### src/rtl/bus_mem_ctrl.sv
`default_nettype none
// ============================================================================
// bus_mem_ctrl : CPU bus slave with nibble RAM, I/O window and program loader
// Revision 1.0 : initial release
// ============================================================================
module bus_mem_ctrl #(
  parameter int          ADDR_W  = 8,
  parameter logic [11:0] IO_BASE = 12'hFF0
) (
  input  logic        clk,
  input  logic        rst_n,
  input  logic [11:0] bus_addr,
  input  logic        bus_data_rw,
  input  logic [3:0]  bus_data_out,
  output logic [3:0]  bus_data_in,
  input  logic        load_en,
  input  logic        load_valid,
  input  logic [3:0]  load_data,
  output logic        load_ready,
  output logic        cpu_rst_n,
  input  logic [3:0]  gpio_in,
  output logic [3:0]  gpio_out
);

  localparam int DEPTH = 1 << ADDR_W;

  typedef enum logic [1:0] {
    LOAD_IDLE = 2'd0,
    LOADING   = 2'd1,
    RUN       = 2'd2
  } state_t;

  state_t            state_q, state_d;
  logic [ADDR_W-1:0] ptr_q, ptr_d;
  logic              ovf_q, ovf_d;
  logic              load_ready_q, cpu_rst_n_q;
  logic [3:0]        gpio_q, gpio_d;
  logic [3:0]        scratch_q, scratch_d;
  logic [3:0]        sync1_q, sync2_q;
  logic [3:0]        mem [DEPTH];

  logic              load_xfer;
  logic              bus_wr;
  logic              io_sel;
  logic [3:0]        io_off;
  logic              enter_load;
  logic [3:0]        status;
  logic [3:0]        rd_data;

  assign load_xfer  = load_valid & load_ready_q;
  assign bus_wr     = (state_q == RUN) & bus_data_rw;
  assign io_sel     = (bus_addr[11:4] == IO_BASE[11:4]);
  assign io_off     = bus_addr[3:0];
  assign enter_load = (state_d == LOADING) && (state_q != LOADING);
  assign status     = {2'b00, ovf_q, (state_q == RUN)};

  always_comb begin
    state_d = state_q;
    case (state_q)
      LOAD_IDLE: state_d = load_en ? LOADING : RUN;
      LOADING:   state_d = load_en ? LOADING : RUN;
      RUN:       state_d = load_en ? LOADING : RUN;
      default:   state_d = LOAD_IDLE;
    endcase
  end

  // A fresh load session restarts at RAM[0] with a clean overflow flag.
  always_comb begin
    ptr_d     = ptr_q;
    ovf_d     = ovf_q;
    gpio_d    = gpio_q;
    scratch_d = scratch_q;
    if (enter_load) begin
      ptr_d = '0;
      ovf_d = 1'b0;
    end else if (load_xfer) begin
      ptr_d = ptr_q + ADDR_W'(1);
      if (ptr_q == {ADDR_W{1'b1}}) ovf_d = 1'b1;
    end
    if (bus_wr && io_sel) begin
      if (io_off == 4'h0) gpio_d    = bus_data_out;
      if (io_off == 4'h3) scratch_d = bus_data_out;
    end
  end

  always_ff @(posedge clk) begin
    if (!rst_n) begin
      state_q      <= LOAD_IDLE;
      ptr_q        <= '0;
      ovf_q        <= 1'b0;
      load_ready_q <= 1'b0;
      cpu_rst_n_q  <= 1'b0;
      gpio_q       <= 4'h0;
      scratch_q    <= 4'h0;
      sync1_q      <= 4'h0;
      sync2_q      <= 4'h0;
    end else begin
      state_q      <= state_d;
      ptr_q        <= ptr_d;
      ovf_q        <= ovf_d;
      load_ready_q <= (state_d == LOADING);
      cpu_rst_n_q  <= (state_q == RUN);
      gpio_q       <= gpio_d;
      scratch_q    <= scratch_d;
      sync1_q      <= gpio_in;
      sync2_q      <= sync1_q;
    end
  end

  // RAM has no reset; writes are suppressed while rst_n is low so a reset
  // mid-load cannot commit a stray nibble.
  always_ff @(posedge clk) begin
    if (rst_n && load_xfer) begin
      mem[ptr_q] <= load_data;
    end else if (rst_n && bus_wr && !io_sel) begin
      mem[bus_addr[ADDR_W-1:0]] <= bus_data_out;
    end
  end

  always_comb begin
    rd_data = mem[bus_addr[ADDR_W-1:0]];
    if (io_sel) begin
      case (io_off)
        4'h0:    rd_data = gpio_q;
        4'h1:    rd_data = sync2_q;
        4'h2:    rd_data = status;
        4'h3:    rd_data = scratch_q;
        default: rd_data = 4'h0;
      endcase
    end
  end

  assign bus_data_in = rd_data;
  assign load_ready  = load_ready_q;
  assign cpu_rst_n   = cpu_rst_n_q;
  assign gpio_out    = gpio_q;

endmodule
`default_nettype wire
### config.mk
export PLATFORM = asap7
export DESIGN_NAME = bus_mem_ctrl
export DESIGN_NICKNAME = d
export VERILOG_FILES = /design/src/rtl/bus_mem_ctrl.sv
export SDC_FILE = /design/constraint.sdc
export NUM_CORES = 1
export LEC_CHECK = 0
export BUFFER_PORTS_ARGS = -buffer_cell BUFx2_ASAP7_75t_R
export CAP_MARGIN = 20
export CORE_ASPECT_RATIO = 2
export CORE_MARGIN = 1.2
export CORE_UTILIZATION = 46
export CORNER = TC
export DETAILED_ROUTE_END_ITERATION = 6
export GPL_ROUTABILITY_DRIVEN = 0
export PLACE_DENSITY = 0.68
export SYNTH_ARGS = -nofsm -noshare
export SYNTH_HDL_FRONTEND = slang
export SYNTH_SLANG_ARGS = --single-unit
### constraint.sdc
# times in ps, capacitances in fF
create_clock -name clk -period 785 [get_ports clk]
set_input_delay 235.5 -clock clk [delete_from_list [all_inputs] [get_ports clk]]
set_output_delay 235.5 -clock clk [all_outputs]
set_load 5 [all_outputs]
==> metrics.yaml, run 1 <==
clock_network:
  cts_root_buffer: "BUFx16f"
  clockBufferDepth: 3
  cts_made_buffers: 49
  tritoncts: "done"
  clkSlewWorstSetupHoldPaths_ps: 19
  h-tree-depth: 2
  clk-insertion-delay-late_ps: 94
  cts.sink_count: 1052
finish:
  instances_no_fill: 6318
  nets: 5784
  syn2layout_area_growth_pct: 6.99
  final_common_cell: "NAND2x1"
  final_cell_mix: "NAND2x1 (1,165), OA21x2 (1,073), DFFHQNx1 (1,052)"
  seq_area_um2: 307
  antenna_cells: 0
  drive_above_1_share_pct: 39.6
  multi_input_area_um2: 379
  fillers: 8180
routing:
  ant_nets: 0
  wirelength_mm: 20.7
  drc: 0
  vias_per_cell: 8.37
  via_count: 52900
  dr.pass1.iters: 6
  wl_per_cell_um: 3.27
  drt_iter0_drc: 1234
grt:
  grt_pass1_wl_mm: 29.2
  grt_max_degree: 70
  grt_overflow: 0
  track_usage_pct: 13.0
  first_global_vias: 46600
logic_synthesis:
  ys_async_sr_fraction_pct: 0
  syn_inst: 5740
  syn-cell-area_um2: 744
  netlist.area_leader.share_pct: 41.2
  synth_cell_types: 46
  ys_ff_latch: 1052
  synthesis.nets: 5769
  yosysWarningCount: 1
  synth_top_flop_cell: "DFFHQNx1"
  ys_seq_area_share_pct: 41.2
  synth.avg_cell_area_um2: 0.130
  netlist_top_cells_area: "DFFHQNx1 (41%), OA21x2 (15%), NAND2x1 (14%)"
  synth_area_leader_cell: "DFFHQNx1"
sta:
  rsz0062_at_grt: "yes"
  worst_pin_slew_ps: 171
  finalMaxSlewViolations: 0
  setup_violations: 4
  min_period_ps: 843
  maxSlewHeadroom_pct: 46.6
  max_freq_mhz: 1190
  layout_worst_path_cycle_share_pct: 107
  finClkSkew_ps: 11.4
  worst_slack_ps: -58.1
  hold_viol_final: 0
setup_path:
  worstPathCellList: "BUFx12f > BUFx12f > AND2x2 > AO21x1 > OA222x2 > AOI221x1 > OR4x1 > OA211x2 > OR4x1 > AO32x1 > BUFx3"
  r2r_start: "state_q[1]"
  crit_type: "in -> out"
  arrival_ps: 608
  start_kind: "primary input"
  path_max_fanout: 7
  slowest_delay_ps: 45
  crit_start: "bus_addr[1]"
  slowest_stage: "OR4x1"
  crit_path_end_kind: "output port"
  critPathRequiredTime_ps: 550
pwr:
  power_mw: 3.23
  p_per_area_nw_per_um2: 4060
  ir_drop_uv: 2120
  p_leak_nw: 834
job:
  maxCapViolations: 0
min_path:
  hold_path_class: "reg -> reg"
  min-delay-start: "sync1_q[0]"
floorplan:
  die_y_um: 59.3
  fp.coreArea_um2: 1610
  initial_core_util_pct: 46.2
  dieArea_um2: 1830
  num_rows: 210
  fp.dieW_um: 30.8
  ios: 39
placed_design:
  dpl.cell_count: 6213
  place_ws_ps: -85.1
  post-dp-hpwl_mm: 14.7
  portBuffers: 38
outcome:
  status: "finished with violations"
  violations: "setup timing"
path summary, 6_finish.rpt:
path | to | slack [ps] | cells past startpoint
max reg2reg | mem[185][1] | 270 | 9
min | sync2_q[0] | 49 | 1
min reg2reg | sync2_q[0] | 49 | 1
max | bus_data_in[3] | -58 | 11
state kept, by name, summed over array words and instances (netlist names):
signal     cells
cpu_rst_n      1
gpio_out       4
mem         1024
ovf_q          1
ptr_q          8
scratch_q      4
state_q        2
sync1_q        4
sync2_q        4
cell families after synthesis:
kind of cell / Yosys count / share of synthesized area [%]
DFF: 1052 / 41.2
xor gates and xnor gates: 1 / 0.0215
buffers and inverters: 858 / 7.93
and+or+nand+nor: 1635 / 19.6
AOI/OAI and AO/OA: 2194 / 31.2
Yosys cell counts (2+ instances only):
cell and number:
AND2x2 131, AND2x4 17, AND3x1 37, AND4x1 12, AO21x1 520, AO21x2 2, AO221x1 62, AO222x2 10
AO22x1 3, AO32x1 10, AOI211x1 6, AOI21x1 20, AOI221x1 7, AOI22x1 8, BUFx12f 5, BUFx2 318
BUFx3 81, BUFx4f 64, BUFx6f 28, DFFHQNx1 1052, INVx1 360, NAND2x1 1166, NAND2x2 20, NAND3x1 2
NOR2x1 33, OA211x2 289, OA21x2 1073, OA221x2 5, OA222x2 20, OA22x2 21, OA33x2 6, OAI21x1 90
OAI22x1 38, OR2x2 134, OR3x1 56, OR4x1 24
report_power, final:
group	switching, mW	internal, mW
clock	0.559	0.764
combinational	0.175	0.133
sequential	0.00571	1.59
total	0.740	2.49
routing by layer:
metal / vias to the layer above / wire length, um / global-route usage (%)
M1: 19400 / - / -
M2: 30200 / 6480 / 25.2
M3: 2933 / 11700 / 31.7
M4: 342 / 1530 / 1.43
M5: 5 / 913 / 3.90
M6: 2 / 4 / 0
M7: - / 25 / 0.131
timing repair:
item,4_1_cts,5_1_grt
hold buffers,0,0
endpoints found under the hold margin,0,0
cloned,8,0
gates resized for setup,51,15
setup buffers,6,3
pin swaps,16,9
setup endpoints to repair,4,4
cell type report:
cell class | instances | area share (%)
clock buffer | 79 | 3.37
clock inverter | 9 | 0.126
inverter | 362 | 2.02
multi-input combinational | 3830 | 47.6
sequential | 1052 | 38.5
tap | 526 | 1.93
timing repair buffer | 460 | 6.45
worst max-delay path, delay by kind of cell:
family | cells | cell delay, ps
compound gates | 5 | 165
simple gates | 3 | 114
buf+inv | 3 | 70
metrics by stage:
step                      instance area (um^2)  setup TNS (ps)  utilization (%)  hold WS, ps
after floorplan                            744               0                -         48.7
after global placement                     764            -298             47.4         50.2
after detailed placement                   764            -298             47.4         50.4
after CTS                                  795            -191             49.4         48.0
after global routing                       797            -238             49.5         46.7
final                                      797            -205             49.5         49.2
(Power assumes the default switching activity.)
==> inputs of run 2 (changes only) <==
==> constraint.sdc (replaced) <==
# times in ps, capacitances in fF
create_clock -name clk -period 785 [get_ports clk]
set_input_delay 78.5 -clock clk [delete_from_list [all_inputs] [get_ports clk]]
set_output_delay 78.5 -clock clk [all_outputs]
set_load 5 [all_outputs]
==> metrics.yaml, run 2 (synthesis results as in run 1) <==
outcome:
  status: "finished, final reports clean"
floorplan:
  fp.coreArea_um2: 1610  # unchanged
  ios: 39  # unchanged
  num_rows: 210  # unchanged
  initial_core_util_pct: 46.2  # unchanged
  dieArea_um2: 1830  # unchanged
  fp.dieW_um: 30.8  # unchanged
  die_y_um: 59.3  # unchanged
finish:
  fin_util_pct: 47.0  # -2.4 points
  nets: 5458  # -5.6%
  largest_reg_flops: 1024  # unchanged
  syn2layout_area_growth_pct: 1.75
  antenna_cells: 0  # unchanged
  final_common_cell: "NAND2x1"
  regMostFlops: "mem"
  drive_above_1_share_pct: 35.9  # -3.7 points
  top_regs: "mem (1024), ptr_q (8)"
  final_cell_mix: "NAND2x1 (1,166), OA21x2 (1,073), DFFHQNx1 (1,052)"
  final_area_um2: 758  # -4.9%
  instances_no_fill: 5991  # -5.2%
sta:
  setup_violations: 0  # -4
  hold_viol_final: 0  # unchanged
  finClkSkew_ps: 13.1  # +1.68 ps
  layout_worst_path_cycle_share_pct: 93.7  # -14 points
  worst_pin_slew_ps: 283  # +112 ps
  finalMaxSlewViolations: 0  # unchanged
  max_freq_mhz: 1360  # +15%
  min_period_ps: 736  # -107 ps
  worst_slack_ps: 49.2  # +107 ps
  worst_hold_slack_ps: 19.0  # -30.1 ps
  maxSlewHeadroom_pct: 11.6  # -35 points
  rsz0062_at_grt: "no"
  tns_ps: 0  # +205 ps
setup_path:
  critPathRequiredTime_ps: 707  # +157 ps
  crit_type: "in -> out"
  start_kind: "primary input"
  arrival_ps: 657  # +50 ps
  crit_path_end_kind: "output port"
  path_max_fanout: 92  # +85
clock_network:
  cts_root_buffer: "BUFx16f"
  clk-insertion-delay-late_ps: 95  # about the same
  tritoncts: "done"
  clkSlewWorstSetupHoldPaths_ps: 19  # about the same
  cts_made_buffers: 48  # -2.0%
  h-tree-depth: 2  # unchanged
  clockBufferDepth: 3  # unchanged
  cts.sink_count: 1052  # unchanged
  cts-resized-gates: 0  # -100%
pwr:
  pwr-share-clk_pct: 40.6  # -0.3 points
  p_switching_mw: 0.729  # -1.5%
  p_leak_nw: 769  # -7.8%
  p_per_area_nw_per_um2: 4150  # +2.4%
  power_mw: 3.15  # -2.7%
  switching_share_pct: 23.2  # +0.26 points
  ir_drop_uv: 2310  # +9.0%
  internal_power_mw: 2.42  # -3.0%
  p_seq_share_pct: 50.8  # +1.3 points
  combinationalPowerShare_pct: 8.6  # -1.0 points
routing:
  via_count: 51300  # -3.0%
  wl_m4_mm: 1.52  # -1.1%
  ant_nets: 0  # unchanged
  wl_m3_mm: 11.1  # -5.6%
  drt_iter0_drc: 1184  # -4.1%
  wirelength_mm: 19.8  # -4.5%
  vias_per_cell: 8.56  # +2.3%
  routedLengthm2_mm: 6.29  # -2.9%
  top_layer_used: "M7"
  dr.pass1.iters: 4  # -2
  wl_per_cell_um: 3.30  # +0.75%
  drc: 0  # unchanged
grt:
  grt_pass1_wl_mm: 28.2  # -3.6%
  grt_overflow: 0  # unchanged
  first_global_vias: 45000  # -3.6%
  grt_max_degree: 124  # +77%
  track_usage_pct: 12.5  # -0.55 points
placed_design:
  dpl.cell_count: 5901  # -5.0%
  placed_area_um2: 731  # -4.3%
  place_ws_ps: 126  # +211 ps
  portBuffers: 38  # unchanged
  post-dp-hpwl_mm: 12.7  # -13%
min_path:
  hold_path_class: "in -> reg"
job:
  maxCapViolations: 0  # unchanged
-- run 2: changes by cell type in the layout (fill, tap and decap cells not counted), moves of 4 or more --
cell / previous run / this run
BUFx2: 40 / 44
BUFx6f: 115 / 24
BUFx3: 266 / 62
BUFx4f: 24 / 4
INVx5: 1 / 6
BUFx12f: 19 / 0
-- run 2: routing by layer --
metal / up-vias / global-route usage, %
M6: 4 / 0
M3: 2896 / 30.0
M7: - / 0.131
M1: 18800 / -
M5: 9 / 3.69
M4: 361 / 1.70
M2: 29200 / 24.3
-- run 2: worst max-delay path, cell delays in order --
cell     delay (ps)
BUFx8            28
BUFx10           78
AND2x2           61
AO21x1           25
AO222x2          44
OAI21x1          25
AO21x1           22
AO221x1          32
AO33x2           37
AO21x1           26
BUFx2            33
-- run 2: repair_timing --
action	4_1_cts	5_1_grt
hold buffers	4	0
setup buffers	0	0
endpoints found under the hold margin	4	0
-- run 2: path summary, 6_finish.rpt --
path / startpoint / to / slack, ps / cells after the start
worst min register to register: sync1_q[2] / sync2_q[2] / 50 / 1
worst max-delay path: bus_addr[1] / bus_data_in[1] / 49 / 11
worst min-delay path: bus_data_out[2] / gpio_out[2] / 19 / 2
worst max register to register: state_q[0] / mem[185][0] / 216 / 6
-- run 2: final cells by class --
| type | count | area (um^2) |
|---|---|---|
| Fill cell | 8033 | 853 |
| Tap cell | 526 | 15.3 |
| Sequential cell | 1052 | 307 |
| Clock inverter | 15 | 1.28 |
| Clock buffer | 71 | 25.0 |
| Multi-Input combinational cell | 3830 | 379 |
| Inverter | 362 | 16.0 |
| Timing Repair Buffer | 135 | 14.4 |
-- run 2: power groups by stage --
stage	registers (mW)	logic (mW)	clock network, mW
2_1_floorplan	1.66	0.216	0
3_3_place_gp	1.66	0.265	0
3_5_place_dp	1.66	0.264	0
4_1_cts	1.60	0.266	1.28
5_1_grt	1.60	0.276	1.32
6_report	1.60	0.269	1.28
==> inputs of run 3 (changes only) <==
--- a/config.mk
+++ b/config.mk
@@ -14,6 +14,7 @@
 export DETAILED_ROUTE_END_ITERATION = 6
 export GPL_ROUTABILITY_DRIVEN = 0
 export PLACE_DENSITY = 0.68
+export RECOVER_POWER = 25
 export SYNTH_ARGS = -nofsm -noshare
 export SYNTH_HDL_FRONTEND = slang
 export SYNTH_SLANG_ARGS = --single-unit
==> metrics.yaml, run 3 (synthesis results as in run 1) <==
outcome:
  status: "finished with violations"
  violations: "slew limit"
clock_network:
  clkSlewWorstSetupHoldPaths_ps: 21  # +2 ps
  cts-resized-gates: 0  # unchanged
  cts_made_buffers: 48  # unchanged
  cts.sink_count: 1052  # unchanged
  cts_root_buffer: "BUFx16f"
  cts_setup_buffers: 0  # unchanged
  cts_hold_buffers: 4  # unchanged
  clockBufferDepth: 3  # unchanged
  h-tree-depth: 2  # unchanged
  clk-insertion-delay-late_ps: 95  # about the same
  tritoncts: "done"
floorplan:
  dieArea_um2: 1830  # unchanged
  ios: 39  # unchanged
  die_y_um: 59.3  # unchanged
  fp.dieW_um: 30.8  # unchanged
  fp.coreArea_um2: 1610  # unchanged
  num_rows: 210  # unchanged
  initial_core_util_pct: 46.2  # unchanged
routing:
  ant_nets: 0  # unchanged
  wirelength_mm: 19.8  # about the same
  wl_m3_mm: 11.1  # +0.20%
  routedLengthm2_mm: 6.29  # about the same
  dr.pass1.iters: 4  # unchanged
  via_count: 51400  # +0.26%
  wl_m4_mm: 1.50  # -1.3%
  drt_iter0_drc: 1157  # -2.3%
  top_layer_used: "M7"
  drc: 0  # unchanged
  wl_per_cell_um: 3.30  # about the same
  vias_per_cell: 8.58  # +0.26%
min_path:
  hold_path_class: "in -> reg"
  min-delay-start: "gpio_in[1]"
  worstHoldPathCells: 3  # +1
  holdPathEnd: "sync1_q[1]"
pwr:
  p_leak_nw: 765  # -0.49%
  p_seq_share_pct: 50.8  # about the same
  combinationalPowerShare_pct: 8.5  # about the same
  p_switching_mw: 0.730  # +0.18%
  internal_power_mw: 2.42  # about the same
  p_per_area_nw_per_um2: 4160  # +0.22%
  ir_drop_uv: 2300  # -0.16%
  switching_share_pct: 23.2  # +0.049 points
  pwr-share-clk_pct: 40.7  # about the same
placed_design:
  post-dp-hpwl_mm: 12.7  # unchanged
  portBuffers: 38  # unchanged
  place_ws_ps: 126  # unchanged
sta:
  hold_viol_final: 0  # unchanged
  worst_slack_ps: 43.7  # -5.46 ps
  tns_ps: 0  # unchanged
  setup_violations: 0  # unchanged
  worst_pin_slew_ps: 384  # +101 ps
  max_freq_mhz: 1350  # -0.74%
  maxSlewHeadroom_pct: -19.9  # -32 points
  layout_worst_path_cycle_share_pct: 94.4  # +0.69 points
  rsz0062_at_grt: "no"
  finalMaxSlewViolations: 179  # +179
  finClkSkew_ps: 13.1  # -0.0273 ps
  min_period_ps: 741  # +5.46 ps
setup_path:
  slowest_stage: "BUFx2"
  start_kind: "flip-flop"
  arrival_ps: 813  # +156 ps
  worstPathCellList: "INVx1 > AND4x1 > NAND2x1 > AO21x1 > BUFx2 > OA21x2"
  r2r_slack_ps: 44  # -172 ps
  r2r-end: "mem[148][2]"
  crit_start: "state_q[1]"
  cp.depth: 6  # -5
  crit_type: "reg -> reg"
  worst-path-buf-inv: 2  # -1
  r2r_start: "state_q[1]"
  critical_path.top_delay_family: "compound AO/OA/AOI/OAI gates"
  critPathRequiredTime_ps: 857  # +151 ps
  ff2ff_path_depth: 6  # unchanged
  crit_path_end_kind: "flip-flop"
  path_max_fanout: 78  # -15%
  slowest_delay_ps: 156  # +78 ps
finish:
  seq_area_um2: 307  # unchanged
  multi_input_area_um2: 378  # -0.21%
  fillers: 8057  # +0.30%
  top_regs: "mem (1024), ptr_q (8)"
  regMostFlops: "mem"
  largest_reg_flops: 1024  # unchanged
  final_common_cell: "NAND2x1"
  syn2layout_area_growth_pct: 1.49
  antenna_cells: 0  # unchanged
  nets: 5458  # unchanged
  drive_above_1_share_pct: 35.7  # -0.22 points
  final_cell_mix: "NAND2x1 (1,172), OA21x2 (1,073), DFFHQNx1 (1,052)"
job:
  maxCapViolations: 0  # unchanged
grt:
  first_global_vias: 45000  # unchanged
  grt_max_degree: 124  # unchanged
  grt_overflow: 0  # unchanged
  grt_pass1_wl_mm: 28.2  # unchanged
  track_usage_pct: 12.5  # unchanged
run 3: changes by cell type in the layout (fill, tap and decap cells not counted), moves of 3 or more:
cell,change
AO21x1,+4
NAND2x1,+6
AND2x2,+6
AND2x4,-6
BUFx3,-12
NAND2x2,-6
AO21x2,-4
BUFx6f,-3
BUFx2,+17
run 3: tightest hold or removal path: cells and delay by family:
kind	cells	cell delay, ps
buffers and inverters	2	32
and+or+nand+nor	1	18
run 3: stage by stage:
step           utilization (%)  cell area (um^2)  hold slack (ps)  std cells  power [mW]
2_1_floorplan                -               744             48.7       5740        1.87
3_3_place_gp              45.4               731             49.0       5901        1.92
3_5_place_dp              45.4               731             50.1       5901        1.92
4_1_cts                   47.0               758             1.38       5991        3.15
5_1_grt                   46.9               756             7.10       5991        3.19
6_report                  46.9               756             17.6       5991        3.15
run 3: final cells by class:
| class | instances | area share, % |
|---|---|---|
| clock buffer | 71 | 3.31 |
| clock inverter | 15 | 0.170 |
| inverter | 362 | 2.11 |
| multi-input combinational | 3830 | 50.0 |
| sequential | 1052 | 40.6 |
| tap | 526 | 2.03 |
| timing repair buffer | 135 | 1.75 |
run 3: layer usage:
layer	track usage (%)	vias to the layer above
M3	30.0	2944
M2	24.3	29300
M6	0	2
M7	0.131	-
M4	1.70	389
M5	3.69	8
M1	-	18800
run 3: power groups by stage:
| stage | logic [mW] | registers (mW) | clock network [mW] |
|---|---|---|---|
| after detailed placement | 0.264 | 1.66 | 0 |
| final | 0.267 | 1.60 | 1.28 |
| after global routing | 0.273 | 1.60 | 1.32 |
| after floorplan | 0.216 | 1.66 | 0 |
| after global placement | 0.265 | 1.66 | 0 |
| after CTS | 0.266 | 1.60 | 1.28 |
run 3: how the worst max path moves through the flow:
| stage | end | slack (ps) |
|---|---|---|
| floorplan | bus_data_in[2] | 329 |
| global placement | bus_data_in[3] | 125 |
| detailed placement | bus_data_in[3] | 126 |
| CTS | bus_data_in[1] | 131 |
| global route | mem[148][2] | 29 |
| finish | mem[148][2] | 44 |
